Note: the PDK is modified. The flow below ran on ASAP7 with modified .lib files, in which the cells' delays, pin capacitances and power were randomly rescaled. The results are therefore not those of the original ASAP7. The other PDK files (.lef, .gds, wire RC) are unchanged.

--- config.mk ---
export PLATFORM = asap7
export DESIGN_NAME = mini_sig_analyzer_flat
export DESIGN_NICKNAME = d
export VERILOG_FILES = /design/src/rtl/mini_pkg.sv /design/src/rtl/mini_sig_analyzer_if.sv /design/src/rtl/mini_misr.sv /design/src/rtl/mini_sig_analyzer.sv /design/src/flat_wrapper.sv
export SDC_FILE = /design/constraint.sdc
export NUM_CORES = 1
export LEC_CHECK = 0
export BC_NLDM_LIB_FILES = /design/modified/asap7sc7p5t_AO_RVT_FF_nldm_211120.lib /design/modified/asap7sc7p5t_INVBUF_RVT_FF_nldm_220122.lib /design/modified/asap7sc7p5t_OA_RVT_FF_nldm_211120.lib /design/modified/asap7sc7p5t_SIMPLE_RVT_FF_nldm_211120.lib /design/modified/asap7sc7p5t_SEQ_RVT_FF_nldm_220123.lib
export BUFFER_PORTS_ARGS = -buffer_cell BUFx2_ASAP7_75t_R
export CAP_MARGIN = 20
export CORE_UTILIZATION = 51
export CORNER = BC
export DETAILED_ROUTE_END_ITERATION = 12
export PLACE_DENSITY = 0.76
export SYNTH_ARGS = -nofsm -noshare
export SYNTH_HDL_FRONTEND = slang
export SYNTH_SLANG_ARGS = --single-unit
export TNS_END_PERCENT = 50
--- constraint.sdc ---
# times in ps, capacitances in fF
create_clock -name clk -period 140 [get_ports clk]
set_input_delay 7 -clock clk [delete_from_list [all_inputs] [get_ports clk]]
set_output_delay 7 -clock clk [all_outputs]
set_load 3 [all_outputs]
--- src/rtl/mini_pkg.sv ---
// Shared definitions for the mini_* signature analyzer: FSM state encoding
// and the default datapath width / MISR feedback polynomial.
package mini_pkg;

   localparam int                     MINI_DATA_W = 4;
   // x^4 + x + 1 expressed as the taps XORed in when the MSB shifts out
   localparam logic [MINI_DATA_W-1:0] MINI_POLY   = 4'b0011;

   typedef enum logic [1:0] {
      ST_IDLE    = 2'd0,
      ST_COLLECT = 2'd1,
      ST_DONE    = 2'd2
   } state_e;

endpackage

--- src/rtl/mini_sig_analyzer_if.sv ---
// Bus between the stimulus/response source (master) and the signature
// analyzer (slave).
//
// Handshake: in_valid has no matching ready. While the analyzer is in
// COLLECT every cycle with in_valid=1 transfers exactly one stim/resp pair;
// in IDLE and DONE in_valid is ignored. start is a single-cycle request that
// is honoured only in IDLE and DONE.
interface mini_sig_analyzer_if
   import mini_pkg::*;
#(
   parameter int DATA_W  = MINI_DATA_W,
   parameter int NUM_VEC = 16
);
   localparam int CNT_W = $clog2(NUM_VEC + 1);

   logic              start;
   logic              in_valid;
   logic [DATA_W-1:0] stim;
   logic [DATA_W-1:0] resp;
   logic              busy;
   logic              done;
   logic              pass;
   logic              seq_err;
   logic              timeout;
   logic [DATA_W-1:0] signature;
   logic [CNT_W-1:0]  vec_cnt;
   state_e            dbg_state;

   modport master (
      output start, in_valid, stim, resp,
      input  busy, done, pass, seq_err, timeout, signature, vec_cnt, dbg_state
   );

   modport slave (
      input  start, in_valid, stim, resp,
      output busy, done, pass, seq_err, timeout, signature, vec_cnt, dbg_state
   );

endinterface

--- src/rtl/mini_misr.sv ---
// Single-input-per-cycle MISR: shift left, fold the outgoing MSB back through
// POLY, and XOR in the new response word.
module mini_misr
   import mini_pkg::*;
#(
   parameter int                DATA_W = MINI_DATA_W,
   parameter logic [DATA_W-1:0] POLY   = MINI_POLY
) (
   input  logic              clk,
   input  logic              rst,
   input  logic              load,
   input  logic [DATA_W-1:0] seed,
   input  logic              en,
   input  logic [DATA_W-1:0] din,
   output logic [DATA_W-1:0] sig
);

   logic [DATA_W-1:0] r_sig;
   logic [DATA_W-1:0] w_sig_nxt;

   // next signature: truncated shift, feedback on MSB, then absorb din
   always_comb begin
      w_sig_nxt = (r_sig << 1) ^ (r_sig[DATA_W-1] ? POLY : '0) ^ din;
   end

   // signature register: reset clears, load takes the seed, en compacts
   always_ff @(posedge clk) begin
      if (rst) begin
         r_sig <= '0;
      end else if (load) begin
         r_sig <= seed;
      end else if (en) begin
         r_sig <= w_sig_nxt;
      end
   end

   assign sig = r_sig;

endmodule

--- src/rtl/mini_sig_analyzer.sv ---
// Response-side checker for the exhaustive stimulus flow: compacts DUT
// responses into a MISR, verifies stimuli arrive as 0,1,2,... and reports
// pass/fail against GOLDEN after NUM_VEC vectors.
// Optional feature macro: MINI_SIG_TIMEOUT_EN (idle watchdog of TIMEOUT
// cycles in COLLECT; when undefined, COLLECT waits indefinitely).
module mini_sig_analyzer
   import mini_pkg::*;
#(
   parameter int                DATA_W  = MINI_DATA_W,
   parameter int                NUM_VEC = 16,
   parameter logic [DATA_W-1:0] POLY    = MINI_POLY,
   parameter logic [DATA_W-1:0] SEED    = '0,
   parameter logic [DATA_W-1:0] GOLDEN  = '0,
   parameter int                TIMEOUT = 64
) (
   input logic               clk,
   input logic               rst,
   mini_sig_analyzer_if.slave bus
);

   localparam int CNT_W = $clog2(NUM_VEC + 1);

   state_e            r_state;
   state_e            w_state_nxt;
   logic [DATA_W-1:0] r_exp;
   logic [CNT_W-1:0]  r_vec_cnt;
   logic              r_seq_err;
   logic              r_timeout;
   logic              w_start_run;
   logic              w_accept;
   logic              w_last;
   logic              w_to_fire;
   logic [DATA_W-1:0] w_sig;

   assign w_start_run = bus.start && (r_state != ST_COLLECT);
   assign w_accept    = (r_state == ST_COLLECT) && bus.in_valid;
   assign w_last      = w_accept && (r_vec_cnt == CNT_W'(NUM_VEC - 1));

`ifdef MINI_SIG_TIMEOUT_EN
   localparam int IDLE_W = $clog2(TIMEOUT + 1);

   logic [IDLE_W-1:0] r_idle_cnt;

   // idle watchdog: counts consecutive COLLECT cycles without a vector
   always_ff @(posedge clk) begin
      if (rst || w_start_run || w_accept) begin
         r_idle_cnt <= '0;
      end else if (r_state == ST_COLLECT) begin
         r_idle_cnt <= r_idle_cnt + 1'b1;
      end
   end

   // fires on the edge where the idle count would reach TIMEOUT
   assign w_to_fire = (r_state == ST_COLLECT) && !bus.in_valid &&
                      (r_idle_cnt == IDLE_W'(TIMEOUT - 1));
`else
   logic w_unused_timeout;
   assign w_unused_timeout = (TIMEOUT != 0);
   assign w_to_fire        = 1'b0;
`endif

   // FSM next-state: start only from IDLE/DONE, leave COLLECT on last vector
   always_comb begin
      w_state_nxt = r_state;
      unique case (r_state)
         ST_IDLE:    if (bus.start) w_state_nxt = ST_COLLECT;
         ST_COLLECT: if (w_last || w_to_fire) w_state_nxt = ST_DONE;
         ST_DONE:    if (bus.start) w_state_nxt = ST_COLLECT;
         default:    w_state_nxt = ST_IDLE;
      endcase
   end

   // FSM state register
   always_ff @(posedge clk) begin
      if (rst) begin
         r_state <= ST_IDLE;
      end else begin
         r_state <= w_state_nxt;
      end
   end

   // run bookkeeping: expected index, vector count and sticky error flags
   always_ff @(posedge clk) begin
      if (rst || w_start_run) begin
         r_exp     <= '0;
         r_vec_cnt <= '0;
         r_seq_err <= 1'b0;
         r_timeout <= 1'b0;
      end else begin
         if (w_accept) begin
            r_exp     <= r_exp + 1'b1;
            r_vec_cnt <= r_vec_cnt + 1'b1;
            if (bus.stim != r_exp) r_seq_err <= 1'b1;
         end
         if (w_to_fire) r_timeout <= 1'b1;
      end
   end

   mini_misr #(
      .DATA_W (DATA_W),
      .POLY   (POLY)
   ) u_misr (
      .clk  (clk),
      .rst  (rst),
      .load (w_start_run),
      .seed (SEED),
      .en   (w_accept),
      .din  (bus.resp),
      .sig  (w_sig)
   );

   // pass is a decode of registers that all settle on the edge entering
   // DONE and then hold, so it changes in the same cycle as done
   assign bus.busy      = (r_state == ST_COLLECT);
   assign bus.done      = (r_state == ST_DONE);
   assign bus.pass      = (r_state == ST_DONE) && (w_sig == GOLDEN) &&
                          !r_seq_err && !r_timeout;
   assign bus.seq_err   = r_seq_err;
   assign bus.timeout   = r_timeout;
   assign bus.signature = w_sig;
   assign bus.vec_cnt   = r_vec_cnt;
   assign bus.dbg_state = r_state;

endmodule

--- src/flat_wrapper.sv ---
// flat-port wrapper written by rule: the top's interface ports become plain ports
module mini_sig_analyzer_flat import mini_pkg::*;
#(
   parameter int                DATA_W  = MINI_DATA_W,
   parameter int                NUM_VEC = 16,
   parameter logic [DATA_W-1:0] POLY    = MINI_POLY,
   parameter logic [DATA_W-1:0] SEED    = '0,
   parameter logic [DATA_W-1:0] GOLDEN  = '0,
   parameter int                TIMEOUT = 64
)
  (clk, rst, bus_start, bus_in_valid, bus_stim, bus_resp, bus_busy, bus_done, bus_pass, bus_seq_err, bus_timeout, bus_signature, bus_vec_cnt, bus_dbg_state);
  mini_sig_analyzer_if #(.DATA_W(DATA_W), .NUM_VEC(NUM_VEC)) bus_i ();
  input logic clk;
  input logic rst;
  input wire logic [$bits(bus_i.start)-1:0] bus_start;
  input wire logic [$bits(bus_i.in_valid)-1:0] bus_in_valid;
  input wire logic [$bits(bus_i.stim)-1:0] bus_stim;
  input wire logic [$bits(bus_i.resp)-1:0] bus_resp;
  output wire logic [$bits(bus_i.busy)-1:0] bus_busy;
  output wire logic [$bits(bus_i.done)-1:0] bus_done;
  output wire logic [$bits(bus_i.pass)-1:0] bus_pass;
  output wire logic [$bits(bus_i.seq_err)-1:0] bus_seq_err;
  output wire logic [$bits(bus_i.timeout)-1:0] bus_timeout;
  output wire logic [$bits(bus_i.signature)-1:0] bus_signature;
  output wire logic [$bits(bus_i.vec_cnt)-1:0] bus_vec_cnt;
  output wire logic [$bits(bus_i.dbg_state)-1:0] bus_dbg_state;
  assign bus_i.start = bus_start;
  assign bus_i.in_valid = bus_in_valid;
  assign bus_i.stim = bus_stim;
  assign bus_i.resp = bus_resp;
  assign bus_busy = bus_i.busy;
  assign bus_done = bus_i.done;
  assign bus_pass = bus_i.pass;
  assign bus_seq_err = bus_i.seq_err;
  assign bus_timeout = bus_i.timeout;
  assign bus_signature = bus_i.signature;
  assign bus_vec_cnt = bus_i.vec_cnt;
  assign bus_dbg_state = bus_i.dbg_state;
  mini_sig_analyzer #(.DATA_W(DATA_W), .NUM_VEC(NUM_VEC), .POLY(POLY), .SEED(SEED), .GOLDEN(GOLDEN), .TIMEOUT(TIMEOUT)) u_core (.clk(clk), .rst(rst), .bus(bus_i));
endmodule
--- asap7_excerpts/config.mk ---
# Some lines of asap7/config.mk
# A value set with ?= is a default, which the design's own settings replace.
export DONT_USE_CELLS          = *x1p*_ASAP7* *xp*_ASAP7*
export DONT_USE_CELLS          += SDF* ICG*
export MIN_ROUTING_LAYER       ?= M2
export MIN_CLK_ROUTING_LAYER   ?= M4
export MAX_ROUTING_LAYER       ?= M7
--- asap7_excerpts/tech.lef ---
# Some lines of asap7/lef/asap7_tech_1x_201209.lef
LAYER M2
  TYPE ROUTING ;
  DIRECTION HORIZONTAL ;
  WIDTH 0.018 ;
  PITCH 0.045 0.036 ;
END M2
LAYER M3
  TYPE ROUTING ;
  DIRECTION VERTICAL ;
  PITCH 0.036 ;
  WIDTH 0.018 ;
END M3
LAYER M4
  TYPE ROUTING ;
  DIRECTION HORIZONTAL ;
  PITCH 0.048 ;
  WIDTH 0.024 ;
END M4
LAYER M5
  TYPE ROUTING ;
  DIRECTION VERTICAL ;
  PITCH 0.048 ;
  WIDTH 0.024 ;
END M5
LAYER M6
  TYPE ROUTING ;
  DIRECTION HORIZONTAL ;
  PITCH 0.064 ;
  WIDTH 0.032 ;
END M6
LAYER M7
  TYPE ROUTING ;
  DIRECTION VERTICAL ;
  PITCH 0.064 ;
  WIDTH 0.032 ;
  TYPE ROUTING ;
  DIRECTION VERTICAL ;
END M7
# Some lines of asap7/lef/asap7sc7p5t_28_R_1x_220121a.lef
SITE asap7sc7p5t
  CLASS CORE ;
  SIZE 0.054 BY 0.270 ;
END asap7sc7p5t
--- asap7_excerpts/setRC.tcl ---
# Some lines of asap7/setRC.tcl
# Resistance in kohm and capacitance in fF, per um of wire. Final timing uses extracted values instead.
set_layer_rc -layer M2 -resistance 4.62311E-02 -capacitance 1.84542E-01
set_layer_rc -layer M3 -resistance 3.63251E-02 -capacitance 1.53955E-01
set_layer_rc -layer M4 -resistance 2.03083E-02 -capacitance 1.89434E-01
set_layer_rc -layer M5 -resistance 1.93005E-02 -capacitance 1.71593E-01
set_layer_rc -layer M6 -resistance 1.18619E-02 -capacitance 1.76146E-01
set_layer_rc -layer M7 -resistance 1.25311E-02 -capacitance 1.47030E-01
set_wire_rc -signal -resistance 3.23151E-02 -capacitance 1.73323E-01
set_wire_rc -clock -resistance 5.13971E-02 -capacitance 1.44549E-01
--- asap7_excerpts/modified/cells.lib ---
/* modified .lib: these are not the original PDK's values */
/* Excerpt of the modified library that the flow read. It holds, for a selection of cell families,
   the type with the most instances after synthesis. It also covers part of the worst setup path
   after layout. Some of that path's arcs have their delay table, with only the index points near
   the path's slews and loads. The other tables are samples, cut to their first index points. Units
   and nominal conditions, the same in each file, are given once. Other cells, attributes and tables
   are omitted. */
/* /design/modified/asap7sc7p5t_AO_RVT_FF_nldm_211120.lib (modified) */
library (asap7sc7p5t_AO_RVT_FF_nldm_211120) {
  delay_model : table_lookup;
  capacitive_load_unit (1,ff);
  leakage_power_unit : "1pW";
  time_unit : "1ps";
  voltage_unit : "1V";
  nom_voltage : 0.77;
  lu_table_template (delay_template_7x7_x1) {
    variable_1 : input_net_transition;
    variable_2 : total_output_net_capacitance;
  }
  cell (AO21x1_ASAP7_75t_R) {
    area : 0.08748;
    leakage_power () {
      value : 82.8353;
    }
    pin (Y) {
      direction : output;
      function : "(A1 * A2) + (B)";
      max_capacitance : 46.08;
      timing () {
        related_pin : "A1";
        timing_sense : positive_unate;
        timing_type : combinational;
        cell_rise (delay_template_7x7_x1) {
          index_1 ("5, 10, 20");
          index_2 ("0.72, 1.44, 2.88");
          values ( \
            "10.7058, 12.6808, 16.2183", \
            "11.4681, 13.4463, 16.9791", \
            "12.7302, 14.7446, 18.315" \
          );
        }
      }
    }
    pin (A1) {
      direction : input;
      capacitance : 0.570407;
    }
    pin (A2) {
      direction : input;
      capacitance : 0.583439;
    }
    pin (B) {
      direction : input;
      capacitance : 0.583706;
    }
  }
}
/* /design/modified/asap7sc7p5t_INVBUF_RVT_FF_nldm_220122.lib (modified) */
library (asap7sc7p5t_INVBUF_RVT_FF_nldm_211120) {
  lu_table_template (delay_template_7x7_x1) {
    variable_1 : input_net_transition;
    variable_2 : total_output_net_capacitance;
  }
  cell (BUFx2_ASAP7_75t_R) {
    area : 0.0729;
    leakage_power () {
      value : 87.8484;
    }
    pin (Y) {
      direction : output;
      function : "A";
      max_capacitance : 92.16;
      timing () {
        related_pin : "A";
        timing_sense : positive_unate;
        timing_type : combinational;
        cell_rise (delay_template_7x7_x1) {
          index_1 ("5, 10");
          index_2 ("1.44, 2.88, 5.76");
          values ( \
            "9.36809, 11.0564, 14.0502", \
            "10.4938, 12.1778, 15.1734" \
          );
        }
      }
    }
    pin (A) {
      direction : input;
      capacitance : 0.54819;
    }
  }
  cell (INVx1_ASAP7_75t_R) {
    area : 0.04374;
    leakage_power () {
      value : 38.8133;
    }
    pin (Y) {
      direction : output;
      function : "!A";
      max_capacitance : 46.08;
    }
    pin (A) {
      direction : input;
      capacitance : 0.574321;
    }
  }
  cell (INVx4_ASAP7_75t_R) {
    area : 0.08748;
    pin (Y) {
      direction : output;
      function : "!A";
      max_capacitance : 184.32;
      timing () {
        related_pin : "A";
        timing_sense : negative_unate;
        timing_type : combinational;
        cell_rise (delay_template_7x7_x1) {
          index_1 ("20, 40");
          index_2 ("2.88, 5.76");
          values ( \
            "6.77739, 9.20095", \
            "8.98144, 12.1832" \
          );
        }
      }
    }
    pin (A) {
      direction : input;
      capacitance : 2.17837;
    }
  }
}
/* /design/modified/asap7sc7p5t_OA_RVT_FF_nldm_211120.lib (modified) */
library (asap7sc7p5t_OA_RVT_FF_nldm_211120) {
  lu_table_template (delay_template_7x7_x1) {
    variable_1 : input_net_transition;
    variable_2 : total_output_net_capacitance;
  }
  cell (OA211x2_ASAP7_75t_R) {
    area : 0.11664;
    leakage_power () {
      value : 110.969;
    }
    pin (Y) {
      direction : output;
      function : "(A1 * B * C) + (A2 * B * C)";
      max_capacitance : 92.16;
      timing () {
        related_pin : "A1";
        timing_sense : positive_unate;
        timing_type : combinational;
        cell_rise (delay_template_7x7_x1) {
          index_1 ("5, 10");
          index_2 ("1.44, 2.88, 5.76");
          values ( \
            "17.6167, 20.2416, 24.5769", \
            "18.9086, 21.4464, 25.8026" \
          );
        }
      }
    }
    pin (A1) {
      direction : input;
      capacitance : 0.362581;
    }
    pin (A2) {
      direction : input;
      capacitance : 0.382181;
    }
    pin (B) {
      direction : input;
      capacitance : 0.292801;
    }
    pin (C) {
      direction : input;
      capacitance : 0.299665;
    }
  }
}
/* /design/modified/asap7sc7p5t_SIMPLE_RVT_FF_nldm_211120.lib (modified) */
library (asap7sc7p5t_SIMPLE_RVT_FF_nldm_250407) {
  lu_table_template (delay_template_7x7) {
    variable_1 : input_net_transition;
    variable_2 : total_output_net_capacitance;
  }
  power_lut_template (power_template_7x7) {
    variable_1 : input_transition_time;
    variable_2 : total_output_net_capacitance;
  }
  cell (AND2x2_ASAP7_75t_R) {
    area : 0.08748;
    cell_leakage_power : 60.3171;
    leakage_power () {
      value : 60.3171;
    }
    pin (Y) {
      direction : output;
      function : "(A * B)";
      max_capacitance : 92.16;
      timing () {
        related_pin : "B";
        timing_sense : positive_unate;
        timing_type : combinational;
        cell_rise (delay_template_7x7) {
          index_1 ("5, 10");
          index_2 ("1.44, 2.88");
          values ( \
            "13.9705, 16.3814", \
            "15.3671, 17.7676" \
          );
        }
      }
      internal_power () {
        related_pin : "B";
        rise_power (power_template_7x7) {
          index_1 ("5, 10");
          index_2 ("1.44, 2.88");
          values ( \
            "0.831563, 0.859332", \
            "0.818988, 0.843261" \
          );
        }
      }
    }
    pin (A) {
      direction : input;
      capacitance : 0.401524;
    }
    pin (B) {
      direction : input;
      capacitance : 0.409678;
    }
  }
  cell (AND3x1_ASAP7_75t_R) {
    area : 0.08748;
    pin (Y) {
      direction : output;
      function : "(A * B * C)";
      max_capacitance : 46.08;
      timing () {
        related_pin : "B";
        timing_sense : positive_unate;
        timing_type : combinational;
        cell_rise (delay_template_7x7) {
          index_1 ("5, 10");
          index_2 ("0.72, 1.44, 2.88");
          values ( \
            "16.1016, 18.6019, 22.8729", \
            "17.0099, 19.503, 23.7781" \
          );
        }
      }
    }
    pin (A) {
      direction : input;
      capacitance : 0.463859;
    }
    pin (B) {
      direction : input;
      capacitance : 0.434837;
    }
    pin (C) {
      direction : input;
      capacitance : 0.458246;
    }
  }
  cell (NAND2x1_ASAP7_75t_R) {
    area : 0.08748;
    cell_leakage_power : 86.8971;
    leakage_power () {
      value : 86.8971;
    }
    pin (Y) {
      direction : output;
      function : "(!A) + (!B)";
      max_capacitance : 46.08;
      timing () {
        related_pin : "A";
        timing_sense : negative_unate;
        timing_type : combinational;
        cell_rise (delay_template_7x7) {
          index_1 ("5, 10, 20");
          index_2 ("0.72, 1.44");
          values ( \
            "3.79992, 4.78103", \
            "4.60305, 5.59002", \
            "6.02421, 7.19854" \
          );
        }
      }
    }
    pin (A) {
      direction : input;
      capacitance : 0.841604;
    }
    pin (B) {
      direction : input;
      capacitance : 0.842829;
    }
  }
  cell (NOR2x1_ASAP7_75t_R) {
    area : 0.08748;
    cell_leakage_power : 41.2856;
    leakage_power () {
      value : 41.2856;
    }
    pin (Y) {
      direction : output;
      function : "(!A * !B)";
      max_capacitance : 46.08;
      timing () {
        related_pin : "A";
        timing_sense : negative_unate;
        timing_type : combinational;
        cell_rise (delay_template_7x7) {
          index_1 ("5, 10, 20");
          index_2 ("0.72, 1.44");
          values ( \
            "4.25595, 5.44087", \
            "5.02041, 6.24315", \
            "6.00528, 7.46313" \
          );
        }
      }
    }
    pin (A) {
      direction : input;
      capacitance : 0.936918;
    }
    pin (B) {
      direction : input;
      capacitance : 0.949603;
    }
  }
  cell (OR5x1_ASAP7_75t_R) {
    area : 0.11664;
    cell_leakage_power : 82.8875;
    leakage_power () {
      value : 82.8875;
    }
    pin (Y) {
      direction : output;
      function : "(A) + (B) + (C) + (D) + (E)";
      max_capacitance : 46.08;
      timing () {
        related_pin : "A";
        timing_sense : positive_unate;
        timing_type : combinational;
        cell_rise (delay_template_7x7) {
          index_1 ("5, 10, 20");
          index_2 ("0.72, 1.44");
          values ( \
            "9.23385, 10.8836", \
            "10.4039, 12.0535", \
            "12.3394, 14.0067" \
          );
        }
      }
    }
    pin (A) {
      direction : input;
      capacitance : 0.363098;
    }
    pin (B) {
      direction : input;
      capacitance : 0.334386;
    }
    pin (C) {
      direction : input;
      capacitance : 0.333103;
    }
    pin (D) {
      direction : input;
      capacitance : 0.333363;
    }
    pin (E) {
      direction : input;
      capacitance : 0.359455;
    }
  }
  cell (TIELOx1_ASAP7_75t_R) {
    area : 0.04374;
    cell_leakage_power : 2.00571;
    leakage_power () {
      value : 2.00571;
    }
    pin (L) {
      direction : output;
      function : "0";
    }
  }
  cell (XNOR2x2_ASAP7_75t_R) {
    area : 0.16038;
    cell_leakage_power : 157.452;
    leakage_power () {
      value : 157.452;
    }
    pin (Y) {
      direction : output;
      function : "(A * B) + (!A * !B)";
      max_capacitance : 92.16;
      timing () {
        related_pin : "A";
        timing_sense : non_unate;
        timing_type : combinational;
        cell_rise (delay_template_7x7) {
          index_1 ("5, 10");
          index_2 ("1.44, 2.88");
          values ( \
            "14.9294, 16.5619", \
            "15.7613, 17.3977" \
          );
        }
      }
      internal_power () {
        related_pin : "B";
        rise_power (power_template_7x7) {
          index_1 ("5, 10, 20");
          index_2 ("1.44, 2.88, 5.76");
          values ( \
            "1.48626, 1.50972, 1.52962", \
            "1.47206, 1.49411, 1.51524", \
            "1.46346, 1.48595, 1.50727" \
          );
        }
      }
    }
    pin (A) {
      direction : input;
      capacitance : 0.779213;
    }
    pin (B) {
      direction : input;
      capacitance : 0.730325;
    }
  }
}
/* /design/modified/asap7sc7p5t_SEQ_RVT_FF_nldm_220123.lib (modified) */
library (asap7sc7p5t_SEQ_RVT_FF_nldm_220123) {
  lu_table_template (delay_template_7x7) {
    variable_1 : input_net_transition;
    variable_2 : total_output_net_capacitance;
  }
  power_lut_template (passive_power_template_7x1) {
    variable_1 : input_transition_time;
  }
  cell (DFFHQNx1_ASAP7_75t_R) {
    area : 0.2916;
    leakage_power () {
      value : 153.712;
    }
    pin (QN) {
      direction : output;
      function : "IQN";
      max_capacitance : 46.08;
      timing () {
        related_pin : "CLK";
        timing_sense : non_unate;
        timing_type : rising_edge;
        cell_fall (delay_template_7x7) {
          index_1 ("5, 10, 20");
          index_2 ("2.88, 5.76, 11.52");
          values ( \
            "32.8367, 39.8361, 51.5104", \
            "34.0451, 41.0437, 52.7064", \
            "36.1859, 43.1868, 54.8734" \
          );
        }
      }
    }
    pin (CLK) {
      direction : input;
      capacitance : 0.448929;
      internal_power () {
        when : "(!D * !QN)";
        fall_power (passive_power_template_7x1) {
          index_1 ("5, 10, 20");
          values ( \
            "1.07301, 1.06435, 1.05664" \
          );
        }
      }
    }
    pin (D) {
      direction : input;
      capacitance : 0.534361;
    }
    ff (IQN,IQNN) {
      clocked_on : "CLK";
      next_state : "!D";
    }
  }
}
Results with the modified .lib:
## After elaboration in Yosys (flattened, before gate mapping)

Index checks and enable logic that the tools add are counted.

- Reduce and logical (&&, ||, !) cells: 13
- Bitwise logic cells: 2
- Eq/ne operators: 7
- Multiplexer cells: 4
- $add $sub $neg: 2

Operator list:

| operator | number |
|---|---|
| 2-bit 2-to-1 mux | 3 |
| 2-bit by 1-bit inequality test with 1-bit output, second input constant | 3 |
| 5-bit by 1-bit adder with 5-bit output, second input constant | 1 |
| 5-bit by 4-bit == test with 1-bit output, second input constant | 1 |
| 1-bit logical AND | 5 |
| 4-bit by 1-bit adder with 4-bit output, second input constant | 1 |
| 4-bit logical NOT | 1 |
| 4-bit inequality test | 1 |
| 2-bit case mux with 2 select lines | 1 |
| 2-bit AND reduction | 2 |
| 2-bit OR reduction | 2 |
| 4-bit by 2-bit bitwise XOR with 4-bit output | 1 |
| 4-bit bitwise XOR | 1 |
| 2-bit by 1-bit == test with 1-bit output, second input constant | 1 |
| 2-bit == test, second input constant | 1 |
| 2-bit logical NOT | 1 |
| 1-bit logical NOT | 1 |
| 1-bit logical OR | 1 |

- Bits of input ports: 12
- Logic and storage cells: 33
- Output and inout port bits: 16
- Flip-flop bits (word level): 16

## Longest topological paths before layout

- Depth in word-level cells: 5
- Mapped depth: 6

## Hierarchy

Synthesis repeated with hierarchy kept, for this count alone.

- Cell total of the unflattened synthesis: 114
- Area total of the unflattened synthesis: 14.011 µm²

Modules (own cells, without submodules):

| module | instances | area each (µm²) | cells each |
|---|---|---|---|
| mini_sig_analyzer | 1 | 9.769 | 79 |
| mini_misr | 1 | 4.243 | 35 |

## Worst setup path before layout

Ideal clock, no wire load.

- Kind: register -> register
- Start: register u_core.r_state[0] (netlist: u_core.bus.dbg_state[0])
- End: register u_core.r_vec_cnt[1] (netlist: u_core.bus.vec_cnt[1])
- Slack: 23.9 ps
- Cell stages (with the launch flop): 6
- Arrival: 104.1 ps
- Required time: 128.0 ps
- Cell sequence: DFFHQNx1 > INVx3 > AND3x4 > BUFx6f > AO21x1 > AND3x1

- Longest elaborated chain between the ends: 3
- Elaborated cells on any way between the ends: 5
- Classes of those cells: 2 x eq/ne; 3 x reduce/logical

RTL lines:

| what | RTL line | source |
|---|---|---|
| from (decl) | mini_sig_analyzer.sv:23 | `state_e r_state;` |
| from (signal assigned) | mini_sig_analyzer.sv:78 | `r_state <= w_state_nxt;` |
| 2-bit by 1-bit inequality test with 1-bit output | mini_sig_analyzer.sv:35 | `assign w_start_run = bus.start && (r_state != ST_COLLECT);` |
| 1-bit logical AND | mini_sig_analyzer.sv:35 |  |
| 1-bit logical OR | mini_sig_analyzer.sv:84 | `if (rst \|\| w_start_run) begin` |
| to (signal assigned) | mini_sig_analyzer.sv:92 | `r_vec_cnt <= r_vec_cnt + 1'b1;` |
| to (decl) | mini_sig_analyzer.sv:26 | `logic [CNT_W-1:0] r_vec_cnt;` |

Parallel ways exist; a longest one is shown, timed or not.
A chain may end at the register's enable or synchronous reset.

## Worst setup path in the final report

- Start: register u_core.r_state[1] (netlist: u_core.bus.dbg_state[1])
- End: output port bus_pass

- Longest elaborated chain between the ends: 3

RTL lines:

| what | RTL line | source |
|---|---|---|
| 2-bit == test | mini_sig_analyzer.sv:116 | `assign bus.pass = (r_state == ST_DONE) && (w_sig == GOLDEN) &&` |
| 1-bit logical AND (2 in a row) | mini_sig_analyzer.sv:116 |  |
| to (decl) | flat_wrapper.sv:21 | `output wire logic [$bits(bus_i.pass)-1:0] bus_pass;` |

No other way between the ends.

## Cells and area after synthesis, for the excerpt's cell types

Cells by type:

| cell type | number | total area (µm²) |
|---|---|---|
| DFFHQNx1 | 16 | 4.666 |
| INVx1 | 12 | 0.525 |
| XNOR2x2 | 9 | 1.443 |
| AND2x2 | 7 | 0.612 |
| BUFx2 | 6 | 0.437 |
| AND3x1 | 5 | 0.437 |
| OA211x2 | 4 | 0.467 |
| OR5x1 | 4 | 0.467 |
| NAND2x1 | 4 | 0.350 |
| NOR2x1 | 3 | 0.262 |
| AO21x1 | 2 | 0.175 |
| INVx4 | 1 | 0.087 |
| TIELOx1 | 1 | 0.044 |
| types not in the excerpt (15) | 22 | 2.654 |
| all cells | 96 | 12.626 |

## Slew, load and delay along the final worst setup path

Loads are pin plus wire capacitance. Wire resistance can move a delay away from a plain table lookup.

- Kind: register -> output
- Clock arrival at the launching flip-flop: 21.9 ps

Arcs:

| cell type | timing arc | transitions | input wire delay (ps) | input transition (ps) | fanout | load (fF) | arc delay (ps) | output arrival (ps) |
|---|---|---|---|---|---|---|---|---|
| DFFHQNx1 | CLK->QN | rise->fall | 0.0 | 13.3 | 4 | 4.09 | 37.5 | 59.4 |
| INVx4 | A->Y | fall->rise | 0.4 | 25.2 | 6 | 3.08 | 7.5 | 67.2 |
| AND2x2 | B->Y | rise->rise | 0.1 | 8.9 | 2 | 1.12 | 14.5 | 81.8 |
| AND3x1 | B->Y | rise->rise | 0.1 | 7.5 | 1 | 0.61 | 16.2 | 98.1 |
| BUFx2 | A->Y | rise->rise | 0.0 | 8.0 | 1 | 3.14 | 11.9 | 110.0 |

- Arrival: 110.3 ps
- Required time: 133.0 ps
- Slack: 22.7 ps

Results with the modified .lib:
==> flow_summary.ini <==
[outcome]
outcome = complete, no violations

[critical_path]
crit_cells = 4
startpoint = u_core.bus.dbg_state[1]$_SDFFE_PP0P_
cp_data_arrival_time_ps = 110
crit_path_end_kind = output pin
critPathBufInv = 2
cp-endpoint = bus_pass
path_delay_family = flip-flops
cp.required_ps = 133
r2r_end = u_core.bus.dbg_state[1]$_SDFFE_PP0P_
crit_type = flip-flop to output pin
cp_max_fo = 6
cp_slowest_cell = DFFHQNx1
reg2reg_from = u_core.bus.vec_cnt[0]$_SDFFE_PP0P_
rr_worst_depth = 5
worst_setup_path_start_kind = flip-flop
r2r_slack_ps = 24
cp_slowest_stage_delay_ps = 37
crit_chain = INVx4, AND2x2, AND3x1, BUFx2

[finish]
num_antenna_cells = 0
nNetsFinal = 136
area_growth_pct = 22.64
regArea_um2 = 4.666
final_cells = 158
multiInputGateArea_um2 = 6.503
layout-drive-gt1-share_pct = 54.10
fillCellCount = 143

[cts]
post_cts_resized = 0
clk_latency_ps = 22
path_clk_slew_ps = 13
clock-sinks = 16
cts_max_level = 1
root_buffer = BUFx2
cts_buffers = 3
cts_tree = built
cts.path.max_buffers = 2

[timing]
holdWs_ps = 2.461
fmax_ghz = 8.528
setup_viol = 0
fin_setup_tns_ps = 0
period_needed_ps = 117.3
maxSlewHeadroom_pct = 89.97
skew_ps = 1.385
hold_viol_final = 0
slew_violations = 0
rsz0062_at_grt = no
fin_crit_sh_pct = 83.76
worst_pin_slew_ps = 32.11

[global_route]
grt_pass1_wl_um = 366
grt_max_degree = 14
overflow = 0
grt_pass1_vias = 874
grt_usage_pct = 5.693

[place]
portBuffers = 26
routabilityCongestion = 0.4787
place_inst = 150
hpwl_um = 169.4

[synthesis]
netlist.area_leader.share_pct = 36.95
ys_seq_area_share_pct = 36.95
netlist_top_cells_area = DFFHQNx1 (37%), XNOR2x2 (11%), XOR2x2 (5.1%)
synthCells = 96
synth_area_per_cell_um2 = 0.1315
synth_most_common_cell = DFFHQNx1
ys_types = 28
ys_ff_latch = 16
synth-async-reset-ratio_pct = 0
yosys.area.top_type = DFFHQNx1
synth_common_cells = DFFHQNx1 (16), INVx1 (12), XNOR2x2 (9)
netlist_area_um2 = 12.63
synth.yosys.warnings = 1
synth_flop_cell = DFFHQNx1
syn-num-nets = 108

[floorplan]
die_y_um = 6.975
rows = 18
core_region_area_um2 = 23.88
die_area_um2 = 48.65
start_util_pct = 52.87
die_w_um = 6.975
ios = 28

[detailed_routing]
vias = 876
drt_wl_total_um = 210
ant_nets = 0
wire_per_inst_um = 1.329
first_iter_violations = 22
dr.pass1.iters = 2
viasPerCell = 5.544
drc_errors = 0

[power_and_ir_drop]
p_per_area_nw_per_um2 = 27450
leakagePower_nw = 9.991
vdd_drop_max_mv = 9.608
power_w = 0.0004250

[flow_run]
maxCapViolCount = 0

[worst_hold_path]
min_path_type = input pin to flip-flop
-- what timing repair did --
item,CTS,global route
setup buffers,0,0
endpoints found under the hold margin,3,0
hold buffers,5,0
-- worst min-delay path by stage --
stage,start,end,slack [ps],depth (start not counted)
2_1_floorplan,rst,u_core.bus.dbg_state[0]$_SDFFE_PP0P_,3,1
3_3_place_gp,rst,u_core.bus.dbg_state[1]$_SDFFE_PP0P_,15,2
3_5_place_dp,rst,u_core.bus.dbg_state[1]$_SDFFE_PP0P_,15,2
4_1_cts,bus_start,u_core.bus.dbg_state[0]$_SDFFE_PP0P_,2,4
5_1_grt,bus_start,u_core.bus.dbg_state[0]$_SDFFE_PP0P_,3,4
6_report,bus_start,u_core.bus.dbg_state[0]$_SDFFE_PP0P_,2,4
-- area by class of cell --
| class | instances | share of cell area, % |
|---|---|---|
| inverter | 15 | 4.802 |
| clock buffer | 3 | 1.412 |
| tap | 36 | 6.780 |
| sequential | 16 | 30.13 |
| multi-input combinational | 56 | 42.00 |
| timing repair buffer | 31 | 14.60 |
| tie | 1 | 0.2825 |
-- state kept, by name (all words and copies together) (netlist names) --
name                  cells
u_core.bus.vec_cnt        5
u_core.r_exp              4
u_core.bus.dbg_state      2
u_core.bus.seq_err        1
u_core.u_misr.sig         4
-- metrics by stage --
| step | worst slack [ps] | instance area (µm²) | util [%] |
|---|---|---|---|
| 6_report | 22.74 | 15.48 | 64.84 |
| 5_1_grt | 18.91 | 15.48 | 64.84 |
| 4_1_cts | 22.44 | 15.48 | 64.84 |
| 3_5_place_dp | 25.45 | 14.90 | 62.39 |
| 3_3_place_gp | 25.92 | 14.90 | 62.39 |
| 2_1_floorplan | 23.91 | 12.63 | - |
-- placed cells by master (no fill, tap or decap), types with 2 or more instances in the layout --
master    instances
AND2x2            7
AND3x1            5
AO21x1            2
BUFx2            34
DFFHQNx1         16
INVx1            12
NAND2x1           4
NOR2x1            3
OA211x2           4
OA21x2            2
OAI21x1           2
OR3x1             3
OR5x1             4
XNOR2x2           9
XOR2x2            4
-- layer usage --
| metal | vias up | global-route usage (%) | wire, µm |
|---|---|---|---|
| M1 | 359 | - | - |
| M2 | 460 | 12.48 | 89 |
| M3 | 40 | 10.92 | 96 |
| M4 | 17 | 2.126 | 12 |
| M5 | 0 | 2.348 | 11 |
| M6 | 0 | 0 | 0 |
| M7 | - | 0 | 0 |
-- worst register-to-register path, stage delays in order, from the launching register on --
cell and delay, ps:
DFFHQNx1 32, OR2x2 14, OR5x1 29, OR3x1 20, AOI21x1 7, BUFx2 9
-- where the power goes --
part	switching [W]	internal (W)
Combinational	0.0000225	0.0000450
Sequential	0.00000462	0.000262
Clock	0.0000464	0.0000443
-- kinds of logic after synthesis --
logic type	synth area share, %
AOI/OAI and AO/OA	12.01
xor gates and xnor gates	16.51
buffers and inverters	11.20
DFF	36.95
other	0.3464
and+or+nand+nor	22.98
Power figures use the tool's default switching activity.
